--- config.mk ---
export PLATFORM = ihp-sg13g2
export DESIGN_NAME = trace_capture_buffer
export DESIGN_NICKNAME = d
export VERILOG_FILES = /design/src/rtl/trace_pkg.sv /design/src/rtl/trace_ring_mem.sv /design/src/rtl/trace_capture_buffer.sv
export SDC_FILE = /design/constraint.sdc
export NUM_CORES = 2
export LEC_CHECK = 0
export ABC_AREA = 1
export BUFFER_PORTS_ARGS = -buffer_cell sg13g2_buf_2
export CAP_MARGIN = 20
export CORE_ASPECT_RATIO = 0.5
export CORE_MARGIN = 20
export CORE_UTILIZATION = 45
export CTS_BUF_LIST = sg13g2_buf_8 sg13g2_buf_16
export CTS_CLUSTER_DIAMETER = 60
export CTS_CLUSTER_SIZE = 8
export DETAILED_ROUTE_END_ITERATION = 12
export GPL_TIMING_DRIVEN = 0
export PLACE_DENSITY = 0.67
export REMOVE_ABC_BUFFERS = 1
export SETUP_SLACK_MARGIN = 0.3
export SYNTH_ARGS = -nofsm -noshare
export SYNTH_HDL_FRONTEND = slang
export SYNTH_SLANG_ARGS = --single-unit
--- constraint.sdc ---
create_clock -name clock -period 2.16 [get_ports clock]
set_clock_uncertainty 0.1 [all_clocks]
set_input_delay 0.108 -clock clock [delete_from_list [all_inputs] [get_ports clock]]
set_output_delay 0.108 -clock clock [all_outputs]
set_load 0.03 [all_outputs]
--- src/rtl/trace_pkg.sv ---
// Shared definitions for the execution tracer: FSM encoding, event flag
// bit positions and the layout of one captured trace entry.
package trace_pkg;

    typedef enum logic [1:0] {
        ST_IDLE  = 2'd0,
        ST_ARMED = 2'd1,
        ST_POST  = 2'd2,
        ST_DONE  = 2'd3
    } trace_state_t;

    // Bit positions inside the 3-bit flags field of an entry.
    localparam int FLAG_REG_WE = 0;
    localparam int FLAG_MEM_WE = 1;
    localparam int FLAG_MEM_RE = 2;
    localparam int FLAGS_W     = 3;
    localparam int REG_ADDR_W  = 5;

    // Entry layout, LSB first:
    // mem_data | mem_addr | reg_wdata | reg_waddr | pc | flags | stamp
    function automatic int entry_w(input int stamp_w, input int xlen);
        return stamp_w + FLAGS_W + REG_ADDR_W + 4 * xlen;
    endfunction

    function automatic int off_mem_data(input int xlen);
        return 0 * xlen;
    endfunction

    function automatic int off_mem_addr(input int xlen);
        return xlen;
    endfunction

    function automatic int off_reg_wdata(input int xlen);
        return 2 * xlen;
    endfunction

    function automatic int off_reg_waddr(input int xlen);
        return 3 * xlen;
    endfunction

    function automatic int off_pc(input int xlen);
        return 3 * xlen + REG_ADDR_W;
    endfunction

    function automatic int off_flags(input int xlen);
        return 4 * xlen + REG_ADDR_W;
    endfunction

    function automatic int off_stamp(input int xlen);
        return 4 * xlen + REG_ADDR_W + FLAGS_W;
    endfunction

endpackage

--- src/rtl/trace_ring_mem.sv ---
// Circular entry store for the tracer. Holds DEPTH entries with write and
// read pointers plus an occupancy count. 'push' appends into free space,
// 'overwrite' appends over the oldest entry when full (read pointer moves
// with it), 'pop' retires the oldest entry. The caller never asserts pop in
// the same cycle as push/overwrite, since readout and capture are exclusive.
module trace_ring_mem
    import trace_pkg::*;
#(
    parameter int DEPTH   = 16,
    parameter int ENTRY_W = 152,
    localparam int AW     = $clog2(DEPTH)
) (
    input  logic               clock,
    input  logic               reset,
    input  logic               clear,
    input  logic               push,
    input  logic               overwrite,
    input  logic               pop,
    input  logic [ENTRY_W-1:0] wdata,
    output logic [ENTRY_W-1:0] rdata,
    output logic [AW:0]        count,
    output logic               full
);

    logic [ENTRY_W-1:0] storage [DEPTH];
    logic [AW-1:0]      wr_ptr;
    logic [AW-1:0]      rd_ptr;

    assign full  = (count == (AW+1)'(DEPTH));
    assign rdata = storage[rd_ptr];

    // Storage write port; contents are deliberately left unreset.
    always_ff @(posedge clock) begin
        if (!clear && (push || overwrite)) begin
            storage[wr_ptr] <= wdata;
        end
    end

    // Pointer and occupancy bookkeeping; pointers wrap naturally at DEPTH.
    always_ff @(posedge clock or posedge reset) begin
        if (reset) begin
            wr_ptr <= '0;
            rd_ptr <= '0;
            count  <= '0;
        end else if (clear) begin
            wr_ptr <= '0;
            rd_ptr <= '0;
            count  <= '0;
        end else begin
            if (push || overwrite) begin
                wr_ptr <= wr_ptr + 1'b1;
            end
            if (overwrite || pop) begin
                rd_ptr <= rd_ptr + 1'b1;
            end
            if (push) begin
                count <= count + 1'b1;
            end else if (pop) begin
                count <= count - 1'b1;
            end
        end
    end

endmodule

--- src/rtl/trace_capture_buffer.sv ---
// On-chip execution tracer. Records pc / register-write / memory events into
// a ring buffer after 'arm', stops on full (no-wrap), trigger plus post
// count, or cycle limit, then drains oldest-first over a valid/ready port.
//
// state | meaning
// IDLE  | after reset, events ignored
// ARMED | capturing, watching for the pc trigger
// POST  | trigger seen, capturing POST_COUNT more entries
// DONE  | capture stopped, buffer drains over out_valid/out_ready
module trace_capture_buffer
    import trace_pkg::*;
#(
    parameter int XLEN        = 32,
    parameter int DEPTH       = 16,
    parameter int STAMP_W     = 16,
    parameter int POST_COUNT  = 4,
    parameter int CYCLE_LIMIT = 0,
    localparam int ENTRY_W    = entry_w(STAMP_W, XLEN),
    localparam int CNT_W      = $clog2(DEPTH) + 1
) (
    input  logic               clock,
    input  logic               reset,
    input  logic               arm,
    input  logic               wrap_mode,
    input  logic               trig_en,
    input  logic [XLEN-1:0]    trig_pc,
    input  logic [XLEN-1:0]    pc,
    input  logic               reg_we,
    input  logic [4:0]         reg_waddr,
    input  logic [XLEN-1:0]    reg_wdata,
    input  logic               mem_we,
    input  logic               mem_re,
    input  logic [XLEN-1:0]    mem_addr,
    input  logic [XLEN-1:0]    mem_data,
    output logic               out_valid,
    input  logic               out_ready,
    output logic [ENTRY_W-1:0] out_entry,
    output logic [1:0]         state,
    output logic [CNT_W-1:0]   count,
    output logic               overflow
);

    localparam int PCNT_W = (POST_COUNT < 1) ? 1 : $clog2(POST_COUNT + 1);
    // Last stamp value allowed when a cycle limit is configured.
    localparam logic [STAMP_W-1:0] LIMIT_STAMP =
        STAMP_W'((CYCLE_LIMIT > 0) ? (CYCLE_LIMIT - 1) : 0);

    trace_state_t        state_q;
    trace_state_t        state_d;
    logic                wrap_q;
    logic [STAMP_W-1:0]  stamp_q;
    logic [PCNT_W-1:0]   post_q;
    logic [PCNT_W-1:0]   post_d;
    logic                overflow_q;

    logic [FLAGS_W-1:0]  flags;
    logic                event_hit;
    logic                capturing;
    logic                full;
    logic                do_push;
    logic                do_over;
    logic                do_drop;
    logic                captured;
    logic                trig_hit;
    logic                limit_hit;
    logic                pop;
    logic [ENTRY_W-1:0]  wr_entry;
    logic [ENTRY_W-1:0]  rd_entry;

    // Event classification; x0 writes are architecturally invisible, so skip them.
    always_comb begin
        flags              = '0;
        flags[FLAG_REG_WE] = reg_we && (reg_waddr != 5'd0);
        flags[FLAG_MEM_WE] = mem_we;
        flags[FLAG_MEM_RE] = mem_re;
    end

    assign event_hit = |flags;
    assign capturing = (state_q == ST_ARMED) || (state_q == ST_POST);
    assign do_push   = capturing && event_hit && !full && !arm;
    assign do_over   = capturing && event_hit && full && wrap_q && !arm;
    assign do_drop   = capturing && event_hit && full && !wrap_q;
    assign captured  = do_push || do_over;
    assign trig_hit  = (state_q == ST_ARMED) && trig_en && (pc == trig_pc);
    assign limit_hit = (CYCLE_LIMIT != 0) && capturing && (stamp_q == LIMIT_STAMP);

    assign wr_entry  = {stamp_q, flags, pc, reg_waddr, reg_wdata, mem_addr, mem_data};

    assign out_valid = (state_q == ST_DONE) && (count != '0);
    assign out_entry = out_valid ? rd_entry : '0;
    assign pop       = out_valid && out_ready && !arm;
    assign state     = state_q;
    assign overflow  = overflow_q;

    trace_ring_mem #(
        .DEPTH   (DEPTH),
        .ENTRY_W (ENTRY_W)
    ) u_ring (
        .clock     (clock),
        .reset     (reset),
        .clear     (arm),
        .push      (do_push),
        .overwrite (do_over),
        .pop       (pop),
        .wdata     (wr_entry),
        .rdata     (rd_entry),
        .count     (count),
        .full      (full)
    );

    // FSM state and post-trigger counter registers.
    always_ff @(posedge clock or posedge reset) begin
        if (reset) begin
            state_q <= ST_IDLE;
            post_q  <= '0;
        end else begin
            state_q <= state_d;
            post_q  <= post_d;
        end
    end

    // Next-state logic; stop causes override the trigger, arm overrides all.
    always_comb begin
        state_d = state_q;
        post_d  = post_q;
        case (state_q)
            ST_ARMED: begin
                if (trig_hit) begin
                    post_d  = PCNT_W'(POST_COUNT);
                    state_d = (POST_COUNT == 0) ? ST_DONE : ST_POST;
                end
            end
            ST_POST: begin
                if (captured && (post_q != '0)) begin
                    post_d = post_q - 1'b1;
                    if (post_q == PCNT_W'(1)) begin
                        state_d = ST_DONE;
                    end
                end
            end
            default: begin
                state_d = state_q;
            end
        endcase
        if (do_drop || limit_hit) begin
            state_d = ST_DONE;
        end
        if (arm) begin
            state_d = ST_ARMED;
            post_d  = '0;
        end
    end

    // Wrap-mode latch, cycle stamp and sticky overflow flag.
    always_ff @(posedge clock or posedge reset) begin
        if (reset) begin
            wrap_q     <= 1'b0;
            stamp_q    <= '0;
            overflow_q <= 1'b0;
        end else if (arm) begin
            wrap_q     <= wrap_mode;
            stamp_q    <= '0;
            overflow_q <= 1'b0;
        end else begin
            if (capturing) begin
                stamp_q <= stamp_q + 1'b1;
            end
            if (do_over || do_drop) begin
                overflow_q <= 1'b1;
            end
        end
    end

endmodule

--- ihp-sg13g2_excerpts/config.mk ---
# From ihp-sg13g2/config.mk (excerpt)
# A value set with ?= is a default, which the design's own settings replace.
export DONT_USE_CELLS += \
sg13g2_lgcp_1 \
sg13g2_sighold \
sg13g2_slgcp_1 \
sg13g2_dfrbp_2
export IO_PLACER_V ?= Metal2
export IO_PLACER_H ?= Metal3
export MIN_ROUTING_LAYER    ?= Metal2
export MAX_ROUTING_LAYER    ?= Metal5
--- ihp-sg13g2_excerpts/tech.lef ---
# From ihp-sg13g2/lef/sg13g2_tech.lef (excerpt)
LAYER Metal2
  TYPE ROUTING ;
  DIRECTION VERTICAL ;
  PITCH 0.48 ;
  WIDTH 0.20 ;
END Metal2
LAYER Metal3
  TYPE ROUTING ;
  DIRECTION HORIZONTAL ;
  PITCH 0.42 ;
  WIDTH 0.20 ;
END Metal3
LAYER Metal4
  TYPE ROUTING ;
  DIRECTION VERTICAL ;
  PITCH 0.48 ;
  WIDTH 0.20 ;
END Metal4
LAYER Metal5
  TYPE ROUTING ;
  DIRECTION HORIZONTAL ;
  PITCH 0.42 ;
  WIDTH 0.20 ;
END Metal5
# From ihp-sg13g2/lef/sg13g2_stdcell.lef (excerpt)
SITE CoreSite
  CLASS CORE ;
  SIZE 0.48 BY 3.78 ;
END CoreSite
--- ihp-sg13g2_excerpts/setRC.tcl ---
# From ihp-sg13g2/setRC.tcl (excerpt)
# Resistance in kohm and capacitance in pF, per um of wire. Final timing uses extracted values instead.
set_layer_rc -layer Metal2 -resistance 2.53519E-03 -capacitance 1.69121E-04
set_layer_rc -layer Metal3 -resistance 1.54329E-03 -capacitance 1.82832E-04
set_layer_rc -layer Metal4 -resistance 6.31424E-04 -capacitance 1.66454E-04
set_layer_rc -layer Metal5 -resistance 6.84051E-04 -capacitance 8.57431E-05
set_wire_rc -signal -resistance 2.07259E-03 -capacitance 1.73072E-04
set_wire_rc -clock -resistance 2.48603E-03 -capacitance 1.44812E-04
--- ihp-sg13g2_excerpts/cells.lib ---
/* An excerpt, not the whole library; the values are those that the flow read. It holds, for a
   selection of cell families, the type with the most total area after synthesis. It also covers
   part of the worst setup path after synthesis. Some of that path's arcs have their delay table,
   with only the index points near the path's slews and loads. Where several tables fit an arc's
   edges, the slowest sets its delay; tables that set no delay on this path are left out. The other
   tables are samples, cut to their first index points. Everything else is left out. */
/* ihp-sg13g2/lib/sg13g2_stdcell_typ_1p20V_25C.lib */
library (sg13g2_stdcell_typ_1p20V_25C) {
  delay_model : table_lookup;
  capacitive_load_unit (1,pf);
  leakage_power_unit : "1pW";
  time_unit : "1ns";
  voltage_unit : "1V";
  nom_temperature : 25;
  nom_voltage : 1.2;
  operating_conditions (sg13g2_stdcell_typ_1p20V_25C) {
    process : 1;
    temperature : 25;
    voltage : 1.2;
  }
  power_lut_template (POWER_7x7ds1) {
    variable_1 : input_transition_time;
    variable_2 : total_output_net_capacitance;
  }
  lu_table_template (TIMING_DELAY_7x7ds1) {
    variable_1 : input_net_transition;
    variable_2 : total_output_net_capacitance;
  }
  power_lut_template (passive_POWER_7x1ds1) {
    variable_1 : input_transition_time;
  }
  cell (sg13g2_a21oi_2) {
    area : 14.5152;
    pin (Y) {
      direction : "output";
      function : "!((A1*A2)+B1)";
      timing () {
        related_pin : "B1";
        timing_sense : negative_unate;
        timing_type : combinational;
        when : "(A1 * !A2)";
        cell_rise (TIMING_DELAY_7x7ds1) {
          index_1 ("0.0186, 0.0966");
          index_2 ("0.001, 0.0468");
          values ( \
            "0.0401992, 0.177198", \
            "0.0660543, 0.212434" \
          );
        }
      }
    }
    pin (A1) {
      direction : "input";
      capacitance : 0.00581304;
    }
    pin (A2) {
      direction : "input";
      capacitance : 0.00608028;
    }
    pin (B1) {
      direction : "input";
      capacitance : 0.00564011;
    }
  }
  cell (sg13g2_buf_4) {
    area : 14.5152;
    pin (X) {
      direction : "output";
      function : "A";
      timing () {
        related_pin : "A";
        timing_sense : positive_unate;
        timing_type : combinational;
        cell_fall (TIMING_DELAY_7x7ds1) {
          index_1 ("0.0186, 0.0966");
          index_2 ("0.001, 0.0936");
          values ( \
            "0.0624446, 0.126646", \
            "0.0998451, 0.165055" \
          );
        }
      }
    }
    pin (A) {
      direction : "input";
      capacitance : 0.00370215;
    }
  }
  cell (sg13g2_dfrbpq_1) {
    area : 48.9888;
    cell_leakage_power : 510.516;
    pin (Q) {
      direction : "output";
      function : "IQ";
    }
    pin (CLK) {
      direction : "input";
      capacitance : 0.00276968;
      internal_power () {
        rise_power (passive_POWER_7x1ds1) {
          index_1 ("0.0186, 0.0966");
          values ( \
            "0.0110468, 0.0106605" \
          );
        }
      }
    }
    pin (D) {
      direction : "input";
      capacitance : 0.00141962;
    }
    pin (RESET_B) {
      direction : "input";
      capacitance : 0.00508666;
    }
    ff (IQ,IQN) {
      clear : "RESET_B'";
      clocked_on : "CLK";
      next_state : "D";
    }
  }
  cell (sg13g2_nand2_1) {
    area : 7.2576;
    cell_leakage_power : 81.2456;
    pin (Y) {
      direction : "output";
      function : "!(A*B)";
    }
    pin (A) {
      direction : "input";
      capacitance : 0.00288593;
    }
    pin (B) {
      direction : "input";
      capacitance : 0.00297812;
    }
  }
  cell (sg13g2_nand2_2) {
    area : 10.8864;
    pin (Y) {
      direction : "output";
      function : "!(A*B)";
      timing () {
        related_pin : "A";
        timing_sense : negative_unate;
        timing_type : combinational;
        cell_rise (TIMING_DELAY_7x7ds1) {
          index_1 ("0.0186, 0.0966, 0.174");
          index_2 ("0.001, 0.0468");
          values ( \
            "0.0204448, 0.0866931", \
            "0.0389719, 0.129352", \
            "0.0479238, 0.162963" \
          );
        }
      }
    }
    pin (A) {
      direction : "input";
      capacitance : 0.00559162;
    }
    pin (B) {
      direction : "input";
      capacitance : 0.00571313;
    }
  }
  cell (sg13g2_nor2b_2) {
    area : 12.7008;
    pin (Y) {
      direction : "output";
      function : "!(A+!B_N)";
      timing () {
        related_pin : "B_N";
        timing_sense : positive_unate;
        timing_type : combinational;
        cell_rise (TIMING_DELAY_7x7ds1) {
          index_1 ("0.0186, 0.0966");
          index_2 ("0.001, 0.0468, 0.078");
          values ( \
            "0.0785573, 0.213982, 0.30378", \
            "0.116584, 0.252127, 0.34221" \
          );
        }
      }
    }
    pin (A) {
      direction : "input";
      capacitance : 0.00567165;
    }
    pin (B_N) {
      direction : "input";
      capacitance : 0.00268047;
    }
  }
  cell (sg13g2_o21ai_1) {
    area : 9.072;
    cell_leakage_power : 126.64;
    pin (Y) {
      direction : "output";
      function : "!((A1+A2)*B1)";
      internal_power () {
        related_pin : "B1";
        rise_power (POWER_7x7ds1) {
          index_1 ("0.0186, 0.0966, 0.174");
          index_2 ("0.001, 0.0234, 0.039");
          values ( \
            "0.00172614, 0.00224959, 0.00224182", \
            "0.00156982, 0.00200902, 0.00204874", \
            "0.00172095, 0.00186158, 0.00200056" \
          );
        }
      }
    }
    pin (A1) {
      direction : "input";
      capacitance : 0.00337155;
    }
    pin (A2) {
      direction : "input";
      capacitance : 0.0033406;
    }
    pin (B1) {
      direction : "input";
      capacitance : 0.00320963;
    }
  }
}
After elaboration in Yosys (flattened, before gate mapping)
Memory sizes are Yosys's and may differ from the RTL's.
Cells that the tools add are included.
{"block": "op_classes", "eq_ne": 11, "addsub": 6, "n_reduce_logical": 35, "muxes": 24}
{"cell": "$mux W152", "n": 1}
{"cell": "$eq A32 B32 Y1", "n": 1}
{"cell": "$mux W16", "n": 2}
{"cell": "$add A16 B1 Y16 const B", "n": 1}
{"cell": "$mux W4", "n": 4}
{"cell": "$logic_and A1 B1 Y1", "n": 15}
{"cell": "$mux W5", "n": 3}
{"cell": "$mux W2", "n": 5}
{"cell": "$reduce_bool A5 Y1", "n": 2}
{"cell": "$mux W3", "n": 3}
{"cell": "$reduce_bool A3 Y1", "n": 3}
{"cell": "$add A4 B1 Y4 const B", "n": 2}
{"cell": "$ne A4 B3 Y1 const B", "n": 2}
{"cell": "$reduce_bool A2 Y1", "n": 4}
{"cell": "$pmux W3 S2", "n": 1}
{"cell": "$add A5 B1 Y5 const B", "n": 1}
{"cell": "$eq A5 B5 Y1 const B", "n": 1}
{"cell": "$sub A5 B1 Y5 const B", "n": 1}
{"cell": "$eq A2 B2 Y1 const B", "n": 2}
{"cell": "$logic_or A1 B1 Y1", "n": 4}
{"cell": "$mux W1", "n": 4}
{"cell": "$ne A4 B4 Y1 const B", "n": 1}
{"cell": "$pmux W2 S2", "n": 1}
{"cell": "$reduce_and A4 Y1", "n": 1}
{"cell": "other kinds (9)", "n": 11}
{"block": "word_totals", "output_inout_bits": 161, "n_memories": 1, "register_bits": 36, "inputBits": 174, "ram_bits": 2432, "wordCells": 85}
{"memory": "u_ring.storage", "words": 16, "word_bits": 152, "rd": 1, "rd_ports_with_merged_regs": 0, "write_ports": 1, "line": "trace_ring_mem.sv:25", "source": "logic [ENTRY_W-1:0] storage [DEPTH];"}

Longest topological paths before layout
{"block": "logic_depth", "depth_word": 13, "ltp_mapped": 20, "mapped_depth_nobuf": 13}

Cells and area by module
A second synthesis with hierarchy kept.
{"block": "unflattened", "hier_cells": 13424, "area_unflattened_um2": 227386.3}
{"mod": "trace_ring_mem", "n_inst": 1, "seq_area_each_um2": 119777.6, "area_each_um2": 222816.2, "cells_each": 13006}
{"mod": "trace_capture_buffer", "n_inst": 1, "seq_area_each_um2": 1126.7, "area_each_um2": 4570.1, "cells_each": 418}

Least setup slack after synthesis
Ideal clock, no wire load.
{"block": "synth_timing", "kind": "register to register", "startpoint": "reg state_q[1] (netlist: state[1])", "endpoint": "mem u_ring.storage[1][16]", "n_path_buf": 8, "stages_incl_launch_ff": 19, "setup_time_ns": 0.128, "setup_slack_ns": 0.255, "t_required_ns": 1.932, "period_less_slack_ns": 1.905, "arrival_ns": 1.677, "path_cell_list": "dfrbpq_1 buf_8 xor2_1 buf_4 inv_2 a21oi_2 nor2b_2 nand2_2 nand2_2 buf_8 nand2_2 buf_4 nor3_1 buf_2 nand2_2 buf_4 buf_8 buf_8 o21ai_1"}
{"block": "synth_via", "elab_chain_cells": 10, "word_cells_on_any_way": 13, "classes_between": "2 x eq/ne; 2 x mux; 9 x reduce/logical"}
{"item": "start: declaration", "line": "trace_capture_buffer.sv:48", "source": "trace_state_t state_q;"}
{"item": "start signal: assignment", "line": "trace_capture_buffer.sv:117", "source": "state_q <= state_d;"}
{"item": "$eq A2 B1 Y1 / $eq A2 B2 Y1 (equally long branches)", "line": "trace_capture_buffer.sv:79", "source": "assign capturing = (state_q == ST_ARMED) || (state_q == ST_POST);"}
{"item": "$logic_or A1 B1 Y1 *", "line": "trace_capture_buffer.sv:79"}
{"item": "$logic_and A1 B1 Y1 *", "line": "trace_capture_buffer.sv:80, trace_capture_buffer.sv:81"}
{"item": "$logic_and A1 B1 Y1 (3 in a row)", "line": "trace_capture_buffer.sv:81", "source": "assign do_over = capturing && event_hit && full && wrap_q && !arm;"}
{"item": "$logic_or A1 B1 Y1 *", "line": "trace_ring_mem.sv:34", "source": "if (!clear && (push || overwrite)) begin"}
{"item": "$logic_and A1 B1 Y1 *", "line": "trace_ring_mem.sv:34"}
{"item": "$mux W1 *", "line": "trace_ring_mem.sv:34"}
{"item": "$mux W1 (implied by the code) *", "line": "trace_ring_mem.sv:35", "source": "storage[wr_ptr] <= wdata;"}
{"item": "end: declaration", "line": "trace_ring_mem.sv:25"}
Every way passes the cells marked *; elsewhere a longest branch is shown, timed or not.

Final worst setup path
{"block": "layout_timing", "startpoint": "in arm", "endpoint": "reg u_ring.wr_ptr[1]"}
{"block": "layout_via", "elab_chain_cells": 4, "word_cells_on_any_way": 6, "classes_between": "1 x mux; 5 x reduce/logical"}
{"item": "start: declaration", "line": "trace_capture_buffer.sv:23", "source": "input logic arm,"}
{"item": "$logic_not A1 Y1", "line": "trace_capture_buffer.sv:80, trace_capture_buffer.sv:81"}
{"item": "$logic_and A1 B1 Y1 (on tied branches)", "line": "trace_capture_buffer.sv:80, trace_capture_buffer.sv:81"}
{"item": "$logic_or A1 B1 Y1", "line": "trace_ring_mem.sv:50", "source": "if (push || overwrite) begin"}
{"item": "$reduce_bool A2 Y1 (no source line)"}
{"item": "end signal: assignment", "line": "trace_ring_mem.sv:51", "source": "wr_ptr <= wr_ptr + 1'b1;"}
{"item": "end: declaration", "line": "trace_ring_mem.sv:26", "source": "logic [AW-1:0] wr_ptr;"}
Parallel ways exist; a longest one is shown, timed or not.
A chain may end at the register's enable or synchronous reset.

Cells and area after synthesis, for the excerpt's cell types
{"cell": "dfrbpq_1", "n": 2468, "total_area_um2": 120904.4}
{"cell": "o21ai_1", "n": 2462, "total_area_um2": 22335.3}
{"cell": "nand2_1", "n": 1993, "total_area_um2": 14464.4}
{"cell": "buf_4", "n": 270, "total_area_um2": 3919.1}
{"cell": "nand2_2", "n": 16, "total_area_um2": 174.2}
{"cell": "a21oi_2", "n": 1, "total_area_um2": 14.5}
{"cell": "nor2b_2", "n": 1, "total_area_um2": 12.7}
{"cell": "other types (29)", "n": 6391, "total_area_um2": 58347.6}
{"cell": "all cells", "n": 13602, "total_area_um2": 220172.1}

Slew, load and delay along the worst setup path after synthesis
Ideal clock, no wire load.
{"block": "synth_launch", "kind": "register to register", "launch_clock_arrival_ns": 0.0000}
{"cell": "dfrbpq_1", "arc": "CLK->Q", "edges": "rise->rise", "input_transition_ns": 0.0000, "output_load_pF": 0.0387, "arc_delay_ns": 0.2549, "out_arrival_ns": 0.2549}
{"cell": "buf_8", "arc": "A->X", "edges": "rise->rise", "input_transition_ns": 0.1644, "output_load_pF": 0.0179, "arc_delay_ns": 0.1221, "out_arrival_ns": 0.3770}
{"cell": "xor2_1", "arc": "A->X", "edges": "rise->rise", "input_transition_ns": 0.0295, "output_load_pF": 0.0039, "arc_delay_ns": 0.0941, "out_arrival_ns": 0.4711}
{"cell": "buf_4", "arc": "A->X", "edges": "rise->rise", "input_transition_ns": 0.0608, "output_load_pF": 0.0181, "arc_delay_ns": 0.1075, "out_arrival_ns": 0.5786}
{"cell": "inv_2", "arc": "A->Y", "edges": "rise->fall", "input_transition_ns": 0.0370, "output_load_pF": 0.0083, "arc_delay_ns": 0.0311, "out_arrival_ns": 0.6097}
{"cell": "a21oi_2", "arc": "B1->Y", "edges": "fall->rise", "input_transition_ns": 0.0221, "output_load_pF": 0.0056, "arc_delay_ns": 0.0553, "out_arrival_ns": 0.6650}
{"cell": "nor2b_2", "arc": "B_N->Y", "edges": "rise->rise", "input_transition_ns": 0.0514, "output_load_pF": 0.0116, "arc_delay_ns": 0.1259, "out_arrival_ns": 0.7909}
{"cell": "nand2_2", "arc": "A->Y", "edges": "rise->fall", "input_transition_ns": 0.0710, "output_load_pF": 0.0083, "arc_delay_ns": 0.0602, "out_arrival_ns": 0.8510}
{"cell": "nand2_2", "arc": "A->Y", "edges": "fall->rise", "input_transition_ns": 0.0462, "output_load_pF": 0.0087, "arc_delay_ns": 0.0396, "out_arrival_ns": 0.8906}
{"cell": "buf_8", "arc": "A->X", "edges": "rise->rise", "input_transition_ns": 0.0340, "output_load_pF": 0.0200, "arc_delay_ns": 0.0708, "out_arrival_ns": 0.9614}
{"cell": "nand2_2", "arc": "A->Y", "edges": "rise->fall", "input_transition_ns": 0.0242, "output_load_pF": 0.0036, "arc_delay_ns": 0.0350, "out_arrival_ns": 0.9964}
{"cell": "buf_4", "arc": "A->X", "edges": "fall->fall", "input_transition_ns": 0.0298, "output_load_pF": 0.0196, "arc_delay_ns": 0.0808, "out_arrival_ns": 1.0772}
{"cell": "nor3_1", "arc": "C->Y", "edges": "fall->rise", "input_transition_ns": 0.0303, "output_load_pF": 0.0027, "arc_delay_ns": 0.0737, "out_arrival_ns": 1.1509}
{"cell": "buf_2", "arc": "A->X", "edges": "rise->rise", "input_transition_ns": 0.0781, "output_load_pF": 0.0250, "arc_delay_ns": 0.1218, "out_arrival_ns": 1.2727}
{"cell": "nand2_2", "arc": "A->Y", "edges": "rise->fall", "input_transition_ns": 0.0631, "output_load_pF": 0.0071, "arc_delay_ns": 0.0546, "out_arrival_ns": 1.3273}
{"cell": "buf_4", "arc": "A->X", "edges": "fall->fall", "input_transition_ns": 0.0521, "output_load_pF": 0.0394, "arc_delay_ns": 0.1053, "out_arrival_ns": 1.4326}
{"cell": "buf_8", "arc": "A->X", "edges": "fall->fall", "input_transition_ns": 0.0452, "output_load_pF": 0.0590, "arc_delay_ns": 0.0962, "out_arrival_ns": 1.5289}
{"cell": "buf_8", "arc": "A->X", "edges": "fall->fall", "input_transition_ns": 0.0381, "output_load_pF": 0.0315, "arc_delay_ns": 0.0831, "out_arrival_ns": 1.6120}
{"cell": "o21ai_1", "arc": "A2->Y", "edges": "fall->rise", "input_transition_ns": 0.0279, "output_load_pF": 0.0014, "arc_delay_ns": 0.0649, "out_arrival_ns": 1.6769}
{"block": "synth_path_end", "arrival_ns": 1.6769, "t_required_ns": 1.9317, "setup_slack_ns": 0.2548}

==> metrics.yaml <==
global_routing:
  overflow: 0
  grt_first_pass_wirelength_um: 846000
  antenna_found_initial: 4
  first_global_vias: 105000
  grtUsageTotal_pct: 13.2
  grt_max_degree: 9
worst_hold_path:
  whs_endpoint: "u_ring.storage[9][133]"
  min_from: "reg_we"
  holdPathStages: 4
  hp-class: "in2reg"
worst_setup_path:
  arrival_ns: 3.02
  r2r_start: "state[1]"
  end_kind: "flop"
  rr_endpoint: "u_ring.wr_ptr[1]"
  startpoint_type: "input pin"
  critPathMaxFanout: 8
  ff2ff_setup_slack_ns: -0.60
  r2r.worst_path.cells: 27
  path_class: "in2reg"
  cp.required_ns: 2.38
  startpoint: "arm"
clock_network:
  clockBufferDepth: 4
  cts.reportedPaths.clkPinSlew_ns: 0.03
  htreeDepth: 6
  cts_root_buf: "buf_16"
  clock_latency_ns: 0.44
  clock-sinks: 2468
  cts_tree: "done"
  numCtsBuffers: 384
power:
  cellLeakagePower_nw: 15000
  vdd.ir_drop.worst_v: 0.0253
  pwr_density_cell_mw_per_mm2: 489
cells_and_area:
  layout-area-overhead-vs-synth_pct: 24.4
  layout-drive-gt1-share_pct: 9.48
  final_nets: 18000
  diodes: 0
  stdcell_count: 17800
  final_util_pct: 56.4
synth:
  syn_area_mm2: 0.220
  synth_warnings: 1
  synth_cell_types: 36
  ys_seq_area_share_pct: 54.9
  syn_area_per_cell_um2: 16.2
  netlist_instances: 13600
  synth-seq-cells: 2468
floorplan:
  start_util_pct: 45.3
  coreArea_mm2: 0.486
  die_w_um: 1030
  row_count: 130
  fp.dieH_um: 535
  nWellTaps: 0
  dieArea_mm2: 0.550
  ios: 335
timing:
  max-slew-margin-rel_pct: 76.0
  slew_violations: 0
  fmax_mhz: 356
  final_hold_viol_count: 0
  setup_viol: 2516
  setup_slack_ns: -0.647
  tightest_slew_ns: 0.601
  rsz0062_at_grt: "yes"
  min_period_over_period_pct: 130
  min_period_ns: 2.81
  drv_fanout: 0
drt:
  drc: 0
  vias_per_cell: 6.14
  wl_per_cell_um: 33.5
  via_count: 109000
  antenna_left: 0
  dr.pass1.iters: 8
  drt-initial-drc-count: 7786
  drt-total-wl_um: 596000
placed_design:
  dp_slack_ns: -2.86
  place_congestion: 0.443
  portBuffers: 334
  dp_hpwl_um: 437000
  place_inst: 17000
run_status:
  violations: "setup timing"
  status: "finished, violations left"
run:
  cap_violations: 0
## layer usage
layer,share of wire (%),track usage (%),vias up,wire (um)
Metal5,0.20,0.0540,-,1190
Metal2,48,30.2,51900,283000
Metal4,6.8,1.03,69,40500
Metal1,-,-,53000,-
Metal3,45,22.3,4367,271000
## what timing repair did
action	4_1_cts	5_1_grt
setup buffers	91	78
hold endpoints to repair	1779	21
hold buffers	188	2
endpoints found under the setup margin	2604	2603
resized for setup	1390	483
pin swaps	180	47
## kinds of logic after synthesis
family                 synth area share [%]
multiplexers                          0.717
AND/OR/NAND/NOR                        19.9
AO/OA/AOI/OAI                          15.7
buffers and inverters                  8.61
XOR/XNOR                             0.0923
flip-flops                             54.9
other                               0.00330
## cells in the mapped netlist
library cell     n  area, um2
buf_8          238       5610
nand4_1         21        229
inv_1          625       3400
a22oi_1         44        477
and2_1           2       18.1
nor4_1           3       32.7
buf_2           84        762
or2_1            1       9.07
tiehi            1       7.26
or4_1            1       14.5
nand2_2         16        174
nor2_2           2       21.8
nand2b_1      1337      12100
nor3_1          25        227
nand3_1       1321      12000
xnor2_1          3       43.5
nand2b_2         1       14.5
mux2_1          87       1580
and3_1           7       88.9
a21oi_2          1       14.5
nor3_2           4       65.3
inv_2            3       21.8
xor2_1          11        160
inv_4            1       10.9
o21ai_1       2462      22300
dfrbpq_1      2468     121000
buf_1          720       5230
nor2_1         593       4300
nor2b_1          7       63.5
a21o_1         137       1740
buf_4          270       3920
nand3b_1         3       38.1
nand2_1       1993      14500
a21oi_1       1108      10100
a221oi_1         1       14.5
nor2b_2          1       12.7
## state kept, by name, summed over array words and instances (netlist names)
signal	count
u_ring.count	5
post_q	3
wrap_q	1
stamp_q	16
u_ring.rd_ptr	4
overflow	1
state	2
u_ring.wr_ptr	4
u_ring.storage	2432
## power breakdown
group | switching (mW) | internal, mW | total [mW]
clock network | 14.4 | 26.6 | 41.0
logic | 12.3 | 8.84 | 21.1
registers | 1.83 | 69.9 | 71.8
## through the flow
step	instance area, um2	setup TNS, ns	hold WS (ns)	total power, mW
2_1_floorplan	222000	-	0.0639	87.3
3_3_place_gp	225000	-	0.175	92.0
3_5_place_dp	240000	-2752.42	0.178	89.4
4_1_cts	270000	-901.29	0.000262	133
5_1_grt	274000	-844.78	0.0145	138
6_report	274000	-720.77	0.143	134
## critical path: stages
cell           delay [ns]
buf_2                0.06
buf_1                0.07
dlygate4sd3_1        0.45
buf_1                0.22
inv_1                0.15
buf_1                0.26
nand2_2              0.18
nor3_2               0.13
buf_2                0.12
buf_1                0.07
buf_1                0.06
buf_1                0.06
buf_1                0.07
buf_1                0.07
buf_1                0.06
buf_1                0.06
buf_1                0.06
buf_1                0.07
buf_1                0.08
buf_1                0.07
buf_1                0.07
buf_1                0.08
buf_1                0.08
buf_1                0.08
buf_1                0.08
buf_1                0.08
nand3b_1             0.08
## placed cells by master, fill, tap and decap left out, types with 23 or more instances in the layout
master and n:
buf_2 550, nor2_1 587, a21oi_1 983, a21o_1 137, a21oi_2 126, a22oi_1 44
nand2b_1 1337, buf_4 161, nand2_1 1982, buf_16 532, nand3_1 1321, nand2_2 27
inv_1 623, buf_8 253, o21ai_1 2462, buf_1 1395, dfrbpq_1 2464, dlygate4sd3_1 190
tiehi 2432, mux2_1 87, nor3_1 23
## how the worst max path moves through the flow
stage,endpoint,slack (ns),cells after the start
after floorplan,out_entry[56],-46.43,6
after global placement,out_entry[100],-134.60,7
after detailed placement,out_entry[107],-2.86,20
after CTS,out_entry[116],-0.69,18
after global routing,out_entry[139],-0.75,21
final,u_ring.wr_ptr[1],-0.65,27
## layout make-up
class	count	area [um2]
inverters	629	3510
fillers	26100	212000
flip-flops and latches	2468	121000
clock buffers	396	17900
repair buffers	2685	32700
tie cells	2432	17700
multi-input cells	9192	81100
clock inverters	7	41.7
(Power assumes the default switching activity.)
